## config.mk

```make
export PLATFORM = asap7
export DESIGN_NAME = calc_engine
export DESIGN_NICKNAME = d
export VERILOG_FILES = /design/src/rtl/calc_pkg.sv /design/src/rtl/calc_iter_muldiv.sv /design/src/rtl/calc_engine.sv
export SDC_FILE = /design/constraint.sdc
export NUM_CORES = 1
export LEC_CHECK = 0
export ABC_AREA = 1
export BUFFER_PORTS_ARGS = -buffer_cell BUFx2_ASAP7_75t_R
export CAP_MARGIN = 15
export CELL_PAD_IN_SITES_DETAIL_PLACEMENT = 1
export CELL_PAD_IN_SITES_GLOBAL_PLACEMENT = 2
export CORE_MARGIN = 2.5
export CORE_UTILIZATION = 35
export CORNER = TC
export DETAILED_ROUTE_END_ITERATION = 8
export GPL_ROUTABILITY_DRIVEN = 0
export PLACE_DENSITY = 0.8
export SYNTH_ARGS = -nofsm -noshare
export SYNTH_HDL_FRONTEND = slang
export SYNTH_SLANG_ARGS = --single-unit
export TNS_END_PERCENT = 100
```

## constraint.sdc

```tcl
# times in ps, capacitances in fF
create_clock -name clk -period 450 [get_ports clk]
set_clock_uncertainty 15 [all_clocks]
set_input_delay 45 -clock clk [delete_from_list [all_inputs] [get_ports clk]]
set_output_delay 45 -clock clk [all_outputs]
set_load 5 [all_outputs]
```

## src/rtl/calc_pkg.sv

```systemverilog
// Shared op-codes, FSM states and default widths for the calculator arithmetic stage.
package calc_pkg;

  localparam int OPD_W_DEF = 10;
  localparam int RES_W_DEF = 20;
  localparam int OP_W_DEF  = 3;

  localparam logic [OP_W_DEF-1:0] OP_ADD  = 3'b000;
  localparam logic [OP_W_DEF-1:0] OP_SUB  = 3'b001;
  localparam logic [OP_W_DEF-1:0] OP_MUL  = 3'b010;
  localparam logic [OP_W_DEF-1:0] OP_DIV  = 3'b011;
  localparam logic [OP_W_DEF-1:0] OP_CLR  = 3'b100;
  localparam logic [OP_W_DEF-1:0] OP_EQU  = 3'b101;
  localparam logic [OP_W_DEF-1:0] OP_NONE = 3'b111;

  typedef enum logic [2:0] {
    ST_IDLE,
    ST_HAVE_OP,
    ST_MUL,
    ST_DIV,
    ST_SHOW,
    ST_ERR
  } calc_state_e;

  function automatic logic is_arith(input logic [OP_W_DEF-1:0] code);
    return code[OP_W_DEF-1] == 1'b0;
  endfunction

endpackage

```

## src/rtl/calc_iter_muldiv.sv

```systemverilog
// Iterative unsigned multiply (shift-add, one multiplier bit per cycle) and
// restoring divide (one quotient bit per cycle) sharing one shift register and counter.
module calc_iter_muldiv
  import calc_pkg::*;
#(
  parameter int OPD_W = OPD_W_DEF,
  parameter int RES_W = RES_W_DEF
) (
  input  logic             clk,
  input  logic             rst_n,
  input  logic             start_i,
  input  logic             abort_i,
  input  logic             is_div_i,
  input  logic [RES_W-1:0] a_i,
  input  logic [OPD_W-1:0] b_i,
  output logic             busy_o,
  output logic             done_o,
  output logic [RES_W-1:0] result_o,
  output logic             ovf_o
);

  localparam int SH_W  = RES_W + OPD_W + 1;
  localparam int CNT_W = $clog2(RES_W + 1);

  logic [SH_W-1:0]  sh_q, sh_d;
  logic [RES_W-1:0] ma_q, ma_d;
  logic [CNT_W-1:0] cnt_q, cnt_d;
  logic             busy_q, busy_d, done_q, done_d, div_q, div_d;

  logic [RES_W:0]   mul_sum;
  logic [OPD_W:0]   div_shf, div_trl;
  logic             div_ge;

  // Multiply: sh = {partial product, remaining multiplier}; divide: sh = {remainder, dividend/quotient}.
  always_comb begin
    mul_sum = sh_q[SH_W-1:OPD_W] + (sh_q[0] ? {1'b0, ma_q} : '0);
    div_shf = {sh_q[SH_W-2:RES_W], sh_q[RES_W-1]};
    div_trl = div_shf - {1'b0, ma_q[OPD_W-1:0]};
    div_ge  = (div_shf >= {1'b0, ma_q[OPD_W-1:0]});
  end

  always_comb begin
    sh_d   = sh_q;
    ma_d   = ma_q;
    cnt_d  = cnt_q;
    busy_d = busy_q;
    done_d = 1'b0;
    div_d  = div_q;
    if (abort_i) begin
      busy_d = 1'b0;
    end else if (start_i) begin
      busy_d = 1'b1;
      div_d  = is_div_i;
      cnt_d  = is_div_i ? CNT_W'(RES_W) : CNT_W'(OPD_W);
      ma_d   = is_div_i ? {{(RES_W-OPD_W){1'b0}}, b_i} : a_i;
      sh_d   = is_div_i ? {{(OPD_W+1){1'b0}}, a_i} : {{(RES_W+1){1'b0}}, b_i};
    end else if (busy_q) begin
      sh_d  = div_q ? {(div_ge ? div_trl : div_shf), sh_q[RES_W-2:0], div_ge}
                    : {1'b0, mul_sum, sh_q[OPD_W-1:1]};
      cnt_d = cnt_q - CNT_W'(1);
      if (cnt_q == CNT_W'(1)) begin
        busy_d = 1'b0;
        done_d = 1'b1;
      end
    end
  end

  always_ff @(posedge clk or negedge rst_n) begin
    if (!rst_n) begin
      sh_q   <= '0;
      ma_q   <= '0;
      cnt_q  <= '0;
      busy_q <= 1'b0;
      done_q <= 1'b0;
      div_q  <= 1'b0;
    end else begin
      sh_q   <= sh_d;
      ma_q   <= ma_d;
      cnt_q  <= cnt_d;
      busy_q <= busy_d;
      done_q <= done_d;
      div_q  <= div_d;
    end
  end

  assign busy_o   = busy_q;
  assign done_o   = done_q;
  assign result_o = sh_q[RES_W-1:0];
  assign ovf_o    = !div_q && (|sh_q[RES_W+OPD_W-1:RES_W]);

endmodule

```

## src/rtl/calc_engine.sv

```systemverilog
// Calculator arithmetic stage: accumulator FSM with chained equals and display muxing.
// Define CALC_SIGNED_EN for two's-complement operands and accumulator.
//
//  state   | meaning
//  IDLE    | no pending operator
//  HAVE_OP | lhs and operator captured, waiting for equal
//  MUL     | iterative multiply running
//  DIV     | iterative divide running
//  SHOW    | result in acc is displayed; equal repeats the last op
//  ERR     | divide by zero, only clear leaves
module calc_engine
  import calc_pkg::*;
#(
  parameter int OPD_W = OPD_W_DEF,
  parameter int RES_W = RES_W_DEF,
  parameter int OP_W  = OP_W_DEF
) (
  input  logic             clk,
  input  logic             rst_n,
  input  logic             op_valid,
  input  logic [OP_W-1:0]  op_code,
  input  logic [OPD_W-1:0] operand,
  output logic             busy,
  output logic             clr_entry,
  output logic [RES_W-1:0] disp_value,
  output logic [OP_W-1:0]  disp_sign,
  output logic             show_result,
  output logic             err
);

  calc_state_e      state_q, state_d;
  logic [RES_W-1:0] acc_q, acc_d, lhs_q, lhs_d;
  logic [OP_W-1:0]  pend_q, pend_d, sign_q, sign_d;
  logic             show_q, show_d, err_q, err_d, clr_q, clr_d;

  logic             do_clr, do_equ, arith, locked, accept, div_zero;
  logic [RES_W-1:0] opa, opb, as_res, md_a, md_res, fix_res;
  logic [OPD_W-1:0] md_b;
  logic             as_ovf, md_ovf, fix_ovf, md_start, md_div, md_busy, md_done;

  assign do_clr   = op_valid && (op_code == OP_CLR);
  assign do_equ   = op_valid && (op_code == OP_EQU);
  assign arith    = op_valid && is_arith(op_code);
  assign locked   = state_q inside {ST_MUL, ST_DIV, ST_ERR};
  assign accept   = do_clr || (op_valid && !locked);
  assign div_zero = (operand == '0);
  assign opa      = (state_q == ST_SHOW) ? acc_q : lhs_q;

  assign md_div   = (pend_q == OP_DIV);
  assign md_start = do_equ && (state_q inside {ST_HAVE_OP, ST_SHOW}) &&
                    ((pend_q == OP_MUL) || (md_div && !div_zero));

`ifdef CALC_SIGNED_EN
  localparam logic [RES_W-1:0] MOST_NEG = {1'b1, {(RES_W-1){1'b0}}};
  logic             neg_q;
  logic [RES_W-1:0] sum_s, dif_s;

  // The iterative unit sees magnitudes; the sign is restored when it finishes.
  always_comb begin
    opb     = {{(RES_W-OPD_W){operand[OPD_W-1]}}, operand};
    sum_s   = opa + opb;
    dif_s   = opa - opb;
    as_res  = (pend_q == OP_SUB) ? dif_s : sum_s;
    as_ovf  = (pend_q == OP_SUB)
              ? ((opa[RES_W-1] != opb[RES_W-1]) && (dif_s[RES_W-1] != opa[RES_W-1]))
              : ((opa[RES_W-1] == opb[RES_W-1]) && (sum_s[RES_W-1] != opa[RES_W-1]));
    md_a    = opa[RES_W-1] ? -opa : opa;
    md_b    = operand[OPD_W-1] ? -operand : operand;
    fix_res = neg_q ? -md_res : md_res;
    fix_ovf = md_ovf || (neg_q ? (md_res > MOST_NEG) : md_res[RES_W-1]);
  end

  always_ff @(posedge clk or negedge rst_n) begin
    if (!rst_n)        neg_q <= 1'b0;
    else if (md_start) neg_q <= opa[RES_W-1] ^ operand[OPD_W-1];
  end
`else
  logic [RES_W:0] sum_u, dif_u;

  always_comb begin
    opb     = {{(RES_W-OPD_W){1'b0}}, operand};
    sum_u   = {1'b0, opa} + {1'b0, opb};
    dif_u   = {1'b0, opa} - {1'b0, opb};
    as_res  = (pend_q == OP_SUB) ? dif_u[RES_W-1:0] : sum_u[RES_W-1:0];
    as_ovf  = (pend_q == OP_SUB) ? dif_u[RES_W] : sum_u[RES_W];
    md_a    = opa;
    md_b    = operand;
    fix_res = md_res;
    fix_ovf = md_ovf;
  end
`endif

  calc_iter_muldiv #(.OPD_W(OPD_W), .RES_W(RES_W)) u_muldiv (
    .clk      (clk),
    .rst_n    (rst_n),
    .start_i  (md_start),
    .abort_i  (do_clr),
    .is_div_i (md_div),
    .a_i      (md_a),
    .b_i      (md_b),
    .busy_o   (md_busy),
    .done_o   (md_done),
    .result_o (md_res),
    .ovf_o    (md_ovf)
  );

  always_ff @(posedge clk or negedge rst_n) begin
    if (!rst_n) state_q <= ST_IDLE;
    else        state_q <= state_d;
  end

  always_comb begin
    state_d = state_q;
    case (state_q)
      ST_IDLE: if (arith) state_d = ST_HAVE_OP;
      ST_HAVE_OP, ST_SHOW: begin
        if (arith) begin
          state_d = ST_HAVE_OP;
        end else if (do_equ) begin
          case (pend_q)
            OP_MUL:  state_d = ST_MUL;
            OP_DIV:  state_d = div_zero ? ST_ERR : ST_DIV;
            default: state_d = ST_SHOW;
          endcase
        end
      end
      ST_MUL, ST_DIV: if (md_done) state_d = ST_SHOW;
      ST_ERR: state_d = ST_ERR;
      default: state_d = ST_IDLE;
    endcase
    // Clear beats everything, including a completion in the same cycle.
    if (do_clr) state_d = ST_IDLE;
  end

  always_comb begin
    acc_d  = acc_q;
    lhs_d  = lhs_q;
    pend_d = pend_q;
    show_d = show_q;
    err_d  = err_q;
    clr_d  = 1'b0;
    sign_d = accept ? op_code : sign_q;
    if (do_clr) begin
      acc_d  = '0;
      lhs_d  = '0;
      pend_d = OP_ADD;
      show_d = 1'b0;
      err_d  = 1'b0;
      clr_d  = 1'b1;
    end else begin
      case (state_q)
        ST_IDLE: if (arith) begin
          lhs_d  = opb;
          pend_d = op_code;
          clr_d  = 1'b1;
        end
        ST_HAVE_OP, ST_SHOW: begin
          if (arith) begin
            pend_d = op_code;
            if (state_q == ST_SHOW) begin
              lhs_d  = acc_q;
              show_d = 1'b0;
              clr_d  = 1'b1;
            end
          end else if (do_equ) begin
            if (pend_q == OP_ADD || pend_q == OP_SUB) begin
              acc_d  = as_res;
              show_d = 1'b1;
              err_d  = err_q | as_ovf;
            end else if (md_div && div_zero) begin
              acc_d  = '1;
              show_d = 1'b1;
              err_d  = 1'b1;
            end
          end
        end
        ST_MUL, ST_DIV: if (md_done) begin
          acc_d  = fix_res;
          show_d = 1'b1;
          err_d  = err_q | fix_ovf;
        end
        default: ;
      endcase
    end
  end

  always_ff @(posedge clk or negedge rst_n) begin
    if (!rst_n) begin
      acc_q  <= '0;
      lhs_q  <= '0;
      pend_q <= OP_ADD;
      sign_q <= OP_NONE;
      show_q <= 1'b0;
      err_q  <= 1'b0;
      clr_q  <= 1'b0;
    end else begin
      acc_q  <= acc_d;
      lhs_q  <= lhs_d;
      pend_q <= pend_d;
      sign_q <= sign_d;
      show_q <= show_d;
      err_q  <= err_d;
      clr_q  <= clr_d;
    end
  end

  assign busy        = md_busy;
  assign clr_entry   = clr_q;
  assign disp_value  = show_q ? acc_q : {{(RES_W-OPD_W){1'b0}}, operand};
  assign disp_sign   = sign_q;
  assign show_result = show_q;
  assign err         = err_q;

endmodule

```

==> results of run 1 <==
-- final cells by class --
class,count,area share
Inverter,221,0.0541
Sequential cell,111,0.230
Clock buffer,14,0.0135
Multi-Input combinational cell,966,0.566
Tap cell,156,0.0249
Clock inverter,2,0.00127
Tie cell,111,0.0265
Timing Repair Buffer,169,0.0834
-- flip-flops by register name (all words and copies together) (netlist names) --
| register | cells |
|---|---|
| u_muldiv.ma_q | 20 |
| u_muldiv.done_o | 1 |
| u_muldiv.sh_q | 31 |
| state_q | 3 |
| acc_q | 20 |
| err | 1 |
| disp_sign | 3 |
| u_muldiv.busy_o | 1 |
| pend_q | 3 |
| show_result | 1 |
| u_muldiv.div_q | 1 |
| lhs_q | 20 |
| u_muldiv.cnt_q | 5 |
| clr_entry | 1 |
-- repair_timing --
item	in CTS	in global routing
resized for setup	3	29
pin swaps	3	32
hold endpoints to repair	20	0
setup buffers	1	24
endpoints found under the setup margin	3	44
hold buffers	4	0
-- layout by cell type, fill, tap and decap left out, types with 65 or more instances in the layout --
master,Yosys,final
OAI21x1,127,127
NOR2x1,128,126
DFFASRHQNx1,111,111
BUFx3,5,107
INVx1,210,207
AO21x1,120,120
TIEHIx1,1,111
OA21x2,65,65
AND2x2,65,65
AOI21x1,91,91
NAND2x1,121,116
-- cells by family (layout without fill, tap and decap cells) --
group	after synthesis	after routing	synth area share
other	1	111	0.000272
and+or+nand+nor	440	440	0.264
adders and majority gates	5	5	0.00590
buffers and inverters	285	406	0.0968
xor gates and xnor gates	35	35	0.0352
DFF	111	111	0.262
AOI/OAI and AO/OA	486	486	0.336
-- worst paths after layout --
kind / from / endpoint / slack [ps] / cells past startpoint
min reg2reg: pend_q[2] / pend_q[2] / 56 / 1
min in group clk: operand[4] / u_muldiv.ma_q[4] / 10 / 2
max in group asynchronous: rst_n / u_muldiv.ma_q[5] / 303 / 3
max reg2reg: u_muldiv.sh_q[19] / u_muldiv.sh_q[29] / 5 / 16
min: rst_n / u_muldiv.sh_q[26] / 5 / 2
max: u_muldiv.sh_q[19] / u_muldiv.sh_q[29] / 5 / 16
-- metal layers --
metal,routed length [µm],vias up
M7,0,-
M4,386,45
M3,2390,684
M1,-,4852
M5,45,0
M2,1950,7670
M6,0,0
-- through the flow --
step           power [W]  utilization
4_1_cts          0.00326        0.399
3_5_place_dp     0.00303        0.392
6_report         0.00332        0.406
5_1_grt          0.00346        0.406
2_1_floorplan    0.00259            -
3_3_place_gp     0.00301        0.392
-- power by group --
part,total [W],switching [W],leakage (nW),internal [W]
clock network,0.000218,0.000108,3.72,0.000110
logic,0.00255,0.00148,117,0.00107
registers,0.000556,0.000125,18.6,0.000431
==> results.cfg, run 1 <==
[outcome]
status = finished, final reports clean

[critical_path]
crit_chain = INVx2, NOR2x1, FAx1, OA21x2, AO21x1, INVx1, FAx1, NAND2x1, AOI22x1, NAND2x1, AO22x2, XOR2x2, OAI21x1, NOR2x1, AOI21x1, OAI21x1
worstPathRequired_ps = 473
worst-path-buf-inv = 2
critPathSlowestCell = DFFASRHQNx1
critPathArrivalTime_ps = 468
worstSetupPathType = reg2reg
startpoint_type = register
path_delay_family = compound AO/OA/AOI/OAI gates
critPathMaxFanout = 3
cp_slowest_stage_delay_ps = 67
endpoint_kind = register

[sta]
period_share = 0.989
fmax_mhz = 2250
timing.hold.ws_ps = 5.26
setup_tns_ps = 0
fin_ws_ps = 4.87
maxSlewHeadroom = 0.371
rsz0062_at_grt = yes
worst_pin_slew_ps = 201
min_period_ps = 445
hold_violations = 0
slew_violations = 0
final-setup-viol-count = 0

[routing]
drt_iter0_drc = 287
routedWlPerCell_um = 2.73
drc = 0
wl_mm = 4.78
final_antenna_net_count = 0
drtPass1Iterations = 4
via_per_inst = 7.57
vias = 13300

[cts]
cts_tree = built
cts_root_buffer = BUFx8
cts_buffers = 9
h-tree-depth = 3
cts.sinks = 111
clk_pin_slew_ps = 21
clock_path_buffers = 2
worstSkewPairLatency_ps = 61

[global_routing]
grt.m3_usage = 0.166
grt_use_m4 = 0.0225
grt_overflow = 0
grt_max_degree = 52
grtUsageTotal = 0.0802
grt_pass1_wl_mm = 7.05
grt_use_m2 = 0.190
busiest_layer = M2
grt_pass1_vias = 11900

[layout]
n_fill_cell = 2962
area_growth_pct = 13.9
drive_gt1_frac = 0.266
n_antenna_cell = 0
fin_nets = 1609
fin_area_um2 = 183
register_area_um2 = 42.1
final_cells = 1750
multi_input_area_um2 = 104

[hold_path]
worstHoldPathType = in2async

[logic_synthesis]
synth.largest_area_cell = DFFASRHQNx1
ys_types = 44
ys_seq_elements = 111
synth_area_leaders = DFFASRHQNx1, OAI21x1, NOR2x1, AOI21x1, NAND2x1
yosysSeqAreaShare = 0.262
synth.avg_cell_area_um2 = 0.118
synth_flop_cell = DFFASRHQNx1
async_flop_share = 1.00
synth_common_cells = INVx1, NOR2x1, OAI21x1
yosys_warnings = 1
syn_area_um2 = 161
yosys.area.top_type_share = 0.262
synth_cells = 1363
synth.most_common_cell = INVx1

[floorplanning]
core-area_um2 = 450
rows = 78
ioPinCount = 43
die_x_um = 26.4
dieArea_um2 = 698
initial_utilization = 0.357
die_h_um = 26.4

[flow_run]
max_cap_viol_count = 0

[place]
port-buffer-count = 42
place_area_um2 = 176
dp.cells = 1705
pre_cts_slack_ps = -5.19
dp_hpwl_mm = 3.85

[power]
irDropWorstVdd_uv = 5690
power_leakage_nw = 139
p_per_area_nw_per_um2 = 18200
No activity file was read; power rests on OpenSTA's default activity.
==> run 2: changes to the inputs <==
- SETUP_SLACK_MARGIN: default -> 10.0
==> run 2 against run 1 <==
Worst hold slack got worse by 5.2 ps. Routed wire length is 0.61% lower. Utilization is 0.30 points higher. Sequential cell count stayed put. Final area is 0.74% higher. Worst setup slack gained 8.6 ps. Highest routed layer unchanged.
==> results.cfg, run 2 (same netlist as run 1, synthesis figures left out) <==
[outcome]
status = finished, final reports clean

[power]
p_clk_frac = 0.058
switching_share = 0.516
intPower_w = 0.00163
power_frac_comb = 0.781
p_seq_frac = 0.162
p_sw_w = 0.00174
p_total_w = 0.00337
power_leakage_nw = 141
p_per_area_nw_per_um2 = 18300
irDropWorstVdd_uv = 5470

[layout]
n_antenna_cell = 0
final_common_cell = INVx1
final_cells = 1763
largest-register = u_muldiv.sh_q
largest_register_ffs = 31
layout_common_cells = INVx1, OAI21x1, NOR2x1
fin_nets = 1622
area_growth_pct = 14.8
drive_gt1_frac = 0.279

[routing]
drt_iter0_drc = 259
routedWlPerCell_um = 2.69
wl_m3_mm = 2.41
wl_mm = 4.75
final_antenna_net_count = 0
drc = 0
wl_m4_um = 386
wl_m2_mm = 1.89
vias = 13300
via_per_inst = 7.56
drtPass1Iterations = 4

[sta]
hold_violations = 0
fmax_mhz = 2290
maxSlewHeadroom = 0.487
rsz0062_at_grt = yes
final-setup-viol-count = 0
slew_violations = 0
worst_pin_slew_ps = 164
min_period_ps = 437
period_share = 0.970

[critical_path]
worstSetupPathType = reg2reg
critPathArrivalTime_ps = 462
path_delay_family = simple AND/OR/NAND/NOR gates
worst-path-buf-inv = 3
worstPathRequired_ps = 476
critPathMaxFanout = 11
endpoint_kind = register
startpoint_type = register
critPathSlowestCell = DFFASRHQNx1
cp_slowest_stage_delay_ps = 73
crit_chain = NAND2x2, NOR2x2, BUFx12f, NAND2x1, OAI21x1, INVx2, BUFx3, AND3x1, NAND2x1, AOI21x1, NAND2x1, OAI21x1, XOR2x1, OAI21x1, AOI21x1

[cts]
clock_path_buffers = 2
h-tree-depth = 3
clk_pin_slew_ps = 22
cts_root_buffer = BUFx8
cts_buffers = 9
cts.sinks = 111
cts_tree = built
worstSkewPairLatency_ps = 61

[global_routing]
grtUsageTotal = 0.0797
grt_pass1_wl_mm = 7.05
grt_overflow = 0
grt_max_degree = 39
grt_pass1_vias = 12100

[floorplanning]
rows = 78
die_h_um = 26.4
die_x_um = 26.4
core-area_um2 = 450
initial_utilization = 0.357
dieArea_um2 = 698
ioPinCount = 43

[place]
dp_hpwl_mm = 3.76
port-buffer-count = 42
dp.cells = 1705

[hold_path]
worstHoldPathType = in2async

[flow_run]
max_cap_viol_count = 0
run 2: changes by cell type in the layout (fill, tap and decap cells not counted), moves of 5 or more:
cell | previous run | this run
INVx1 | 207 | 201
BUFx6f | 12 | 19
INVx2 | 13 | 18
BUFx3 | 107 | 115
run 2: routing by layer:
metal / global-route usage / up-vias / share of wire
M7: 0 / - / 0
M6: 0 / 0 / 0
M5: 0.0103 / 0 / 0.013
M4: 0.0176 / 52 / 0.081
M3: 0.168 / 677 / 0.51
M2: 0.188 / 7725 / 0.40
M1: - / 4879 / -
run 2: worst reg2reg max path, stage by stage, from the launching register on:
cell and delay [ps]:
DFFASRHQNx1 73, NAND2x2 33, NOR2x2 31, BUFx12f 32, NAND2x1 17, OAI21x1 23
INVx2 17, BUFx3 22, AND3x1 31, NAND2x1 13, AOI21x1 28, NAND2x1 19
OAI21x1 13, XOR2x1 24, OAI21x1 12, AOI21x1 15
run 2: worst paths after layout:
kind                             from           endpoint  slack (ps)  cells after the start
max in group asynchronous       rst_n  u_muldiv.sh_q[29]         301                      3
min reg2reg                  acc_q[0]           acc_q[0]          56                      1
min in group clk           op_code[2]       disp_sign[2]           8                      3
max                        state_q[1]          acc_q[14]          13                     15
max reg2reg                state_q[1]          acc_q[14]          13                     15
min                             rst_n  u_muldiv.ma_q[18]         0.1                      2
run 2: repair_timing:
action | CTS | global route
hold endpoints to repair | 38 | 0
gates resized for setup | 7 | 32
hold buffers | 4 | 0
pin swaps | 11 | 50
cloned | 0 | 2
endpoints found under the setup margin | 25 | 44
setup buffers | 9 | 28
run 2: layout make-up:
type | count | area, µm²
Tie cell | 111 | 4.86
Fill cell | 2989 | 266
Multi-Input combinational cell | 967 | 104
Clock buffer | 10 | 1.65
Inverter | 221 | 10.0
Timing Repair Buffer | 181 | 16.5
Sequential cell | 111 | 42.1
Tap cell | 156 | 4.55
Clock inverter | 6 | 0.860
run 2: power by group through the flow:
stage	registers [W]	logic, W	clock network (W)
after global routing	0.000553	0.00275	0.000206
final	0.000544	0.00263	0.000194
after global placement	0.000553	0.00248	0
after CTS	0.000544	0.00254	0.000197
after floorplan	0.000541	0.00205	0
after detailed placement	0.000553	0.00250	0
run 2: metrics by stage:
step	hold slack (ps)	instance area (µm²)	utilization	setup slack (ps)	TNS, ps
finish	0.112	184	0.409	13.5	0
global placement	53.3	177	0.392	-3.18	-3.88
CTS	0.403	181	0.401	10.2	0
global route	0.233	184	0.409	-1.60	-3.72
detailed placement	53.8	177	0.392	-5.36	-8.73
floorplan	3.33	165	-	3.04	0
==> run 3: changes to the inputs <==
- CORE_MARGIN: 2.5 -> default
==> run 3 against run 2 <==
Cell count grew 0.85%. Critical path depth shrank 1. Sequential share of layout area shrank 0.26 points. Sequential power is essentially flat. Via count shrank 0.35%. Count of clock-buffer cells in the layout grew 1. Clock power grew 3%. First-iteration DRC count shrank 13%. Sequential cell count is the same.
==> results.cfg, run 3 (same netlist as run 1, synthesis figures left out) <==
[outcome]
status = finished, final reports clean

[critical_path]
critPathMaxFanout = 14
worstPathRequired_ps = 476
startpoint_type = register
worstSetupPathType = reg2reg
crit_chain = NAND2x2, NOR2x2, BUFx12f, NAND2x2, OAI21x1, BUFx6f, NOR2x2, AND3x1, AND4x1, NAND3x1, NAND2x1, AND2x2, OAI21x1, AOI21x1
endpoint_kind = register
critPathSlowestCell = DFFASRHQNx1
critPathArrivalTime_ps = 463
cp_slowest_stage_delay_ps = 72
r2r_setup_slack_ps = 13
worst_r2r_endpoint = acc_q[19]
reg2reg_depth = 14
r2r-start = state_q[0]

[layout]
largest-register = u_muldiv.sh_q
fin_nets = 1635
layout_common_cells = INVx1, OAI21x1, NOR2x1
fin_area_um2 = 187
largest_register_ffs = 31
n_antenna_cell = 0
drive_gt1_frac = 0.286
n_fill_cell = 3005
register_area_um2 = 42.1
final_common_cell = INVx1
area_growth_pct = 16.1
fin_util = 0.409
multi_input_area_um2 = 104

[sta]
period_share = 0.971
worst_pin_slew_ps = 189
rsz0062_at_grt = yes
min_period_ps = 437
maxSlewHeadroom = 0.409
setup_tns_ps = 0
final-setup-viol-count = 0
slew_violations = 0
hold_violations = 0
fmax_mhz = 2290

[hold_path]
min_path_cells = 2
worstHoldEndpoint = u_muldiv.ma_q[8]
worstHoldPathType = in2reg
min-delay-start = operand[8]

[routing]
wl_m4_um = 319
routedWlPerCell_um = 2.66
via_per_inst = 7.47
wl_m2_mm = 1.84
drt_iter0_drc = 226
drc = 0
drtPass1Iterations = 4
wl_m3_mm = 2.48
final_antenna_net_count = 0
wl_mm = 4.73
vias = 13300

[floorplanning]
ioPinCount = 43
die_x_um = 23.4
rows = 79
die_h_um = 23.4
initial_utilization = 0.352
core-area_um2 = 456
dieArea_um2 = 549

[power]
p_per_area_nw_per_um2 = 18200
p_total_w = 0.00339
irDropWorstVdd_uv = 4520
power_leakage_nw = 143

[place]
port-buffer-count = 42
dp_hpwl_mm = 3.69
place_area_um2 = 176

[global_routing]
grt_pass1_wl_mm = 6.96
grt_max_degree = 88
grt_pass1_vias = 12100
grtUsageTotal = 0.102
grt_overflow = 0

[cts]
h-tree-depth = 3
cts_buffers = 9
clk_pin_slew_ps = 22
worstSkewPairLatency_ps = 61
clock_path_buffers = 2
cts_root_buffer = BUFx8
cts_tree = built
cts.sinks = 111

[flow_run]
max_cap_viol_count = 0
## run 3: changes by cell type in the layout (fill, tap and decap cells not counted), moves of 4 or more
cell,previous run,this run
BUFx2,46,50
BUFx3,115,120
NOR3x1,18,13
NOR3x2,3,8
## run 3: how the worst max path moves through the flow
stage	slack [ps]	cells after the start	startpoint	to
floorplan	3	16	u_muldiv.sh_q[19]	u_muldiv.sh_q[29]
global placement	-0.2	14	state_q[2]	acc_q[13]
detailed placement	-7	11	state_q[2]	u_muldiv.sh_q[9]
CTS	10	12	state_q[0]	u_muldiv.sh_q[9]
global route	-4	16	state_q[0]	acc_q[16]
finish	13	14	state_q[0]	acc_q[19]
## run 3: cell type report
| class | instances | area share |
|---|---|---|
| clock inverter | 5 | 0.00375 |
| sequential | 111 | 0.226 |
| timing repair inverter | 1 | 0.000313 |
| tie | 111 | 0.0260 |
| inverter | 221 | 0.0537 |
| clock buffer | 11 | 0.00977 |
| tap | 158 | 0.0247 |
| timing repair buffer | 194 | 0.0970 |
| multi-input combinational | 966 | 0.559 |
## run 3: critical path, delay by kind of cell, from the launching register on
family          cells  cell delay (ps)
flops               1               72
compound gates      3               48
buf+inv             2               60
simple gates        9              217
## run 3: metrics by stage
step           setup slack [ps]  cells  hold WS [ps]
5_1_grt                   -3.84   1778          3.76
6_report                   13.1   1778          8.25
3_5_place_dp              -6.78   1692          43.4
4_1_cts                    10.4   1729          4.00
3_3_place_gp             -0.211   1692          42.5
2_1_floorplan              3.04   1473          3.33
## run 3: power breakdown
part	switching (W)	internal, W
registers	0.000117	0.000431
clock network	0.000114	0.0000848
logic	0.00152	0.00113
## run 3: what timing repair did
| item | 4_1_cts | 5_1_grt |
|---|---|---|
| setup buffers | 13 | 47 |
| pin swaps | 14 | 64 |
| hold endpoints to repair | 29 | 0 |
| gates resized for setup | 5 | 40 |
| cloned | 1 | 2 |
| hold buffers | 7 | 0 |
| setup endpoints to repair | 28 | 28 |
## run 3: layer usage
metal | up-vias | track usage | part of all wire
M1 | 4899 | - | -
M2 | 7731 | 0.237 | 0.39
M3 | 592 | 0.220 | 0.53
M4 | 64 | 0.0138 | 0.067
M5 | 0 | 0.0194 | 0.018
M6 | 0 | 0 | 0
M7 | - | 0 | 0
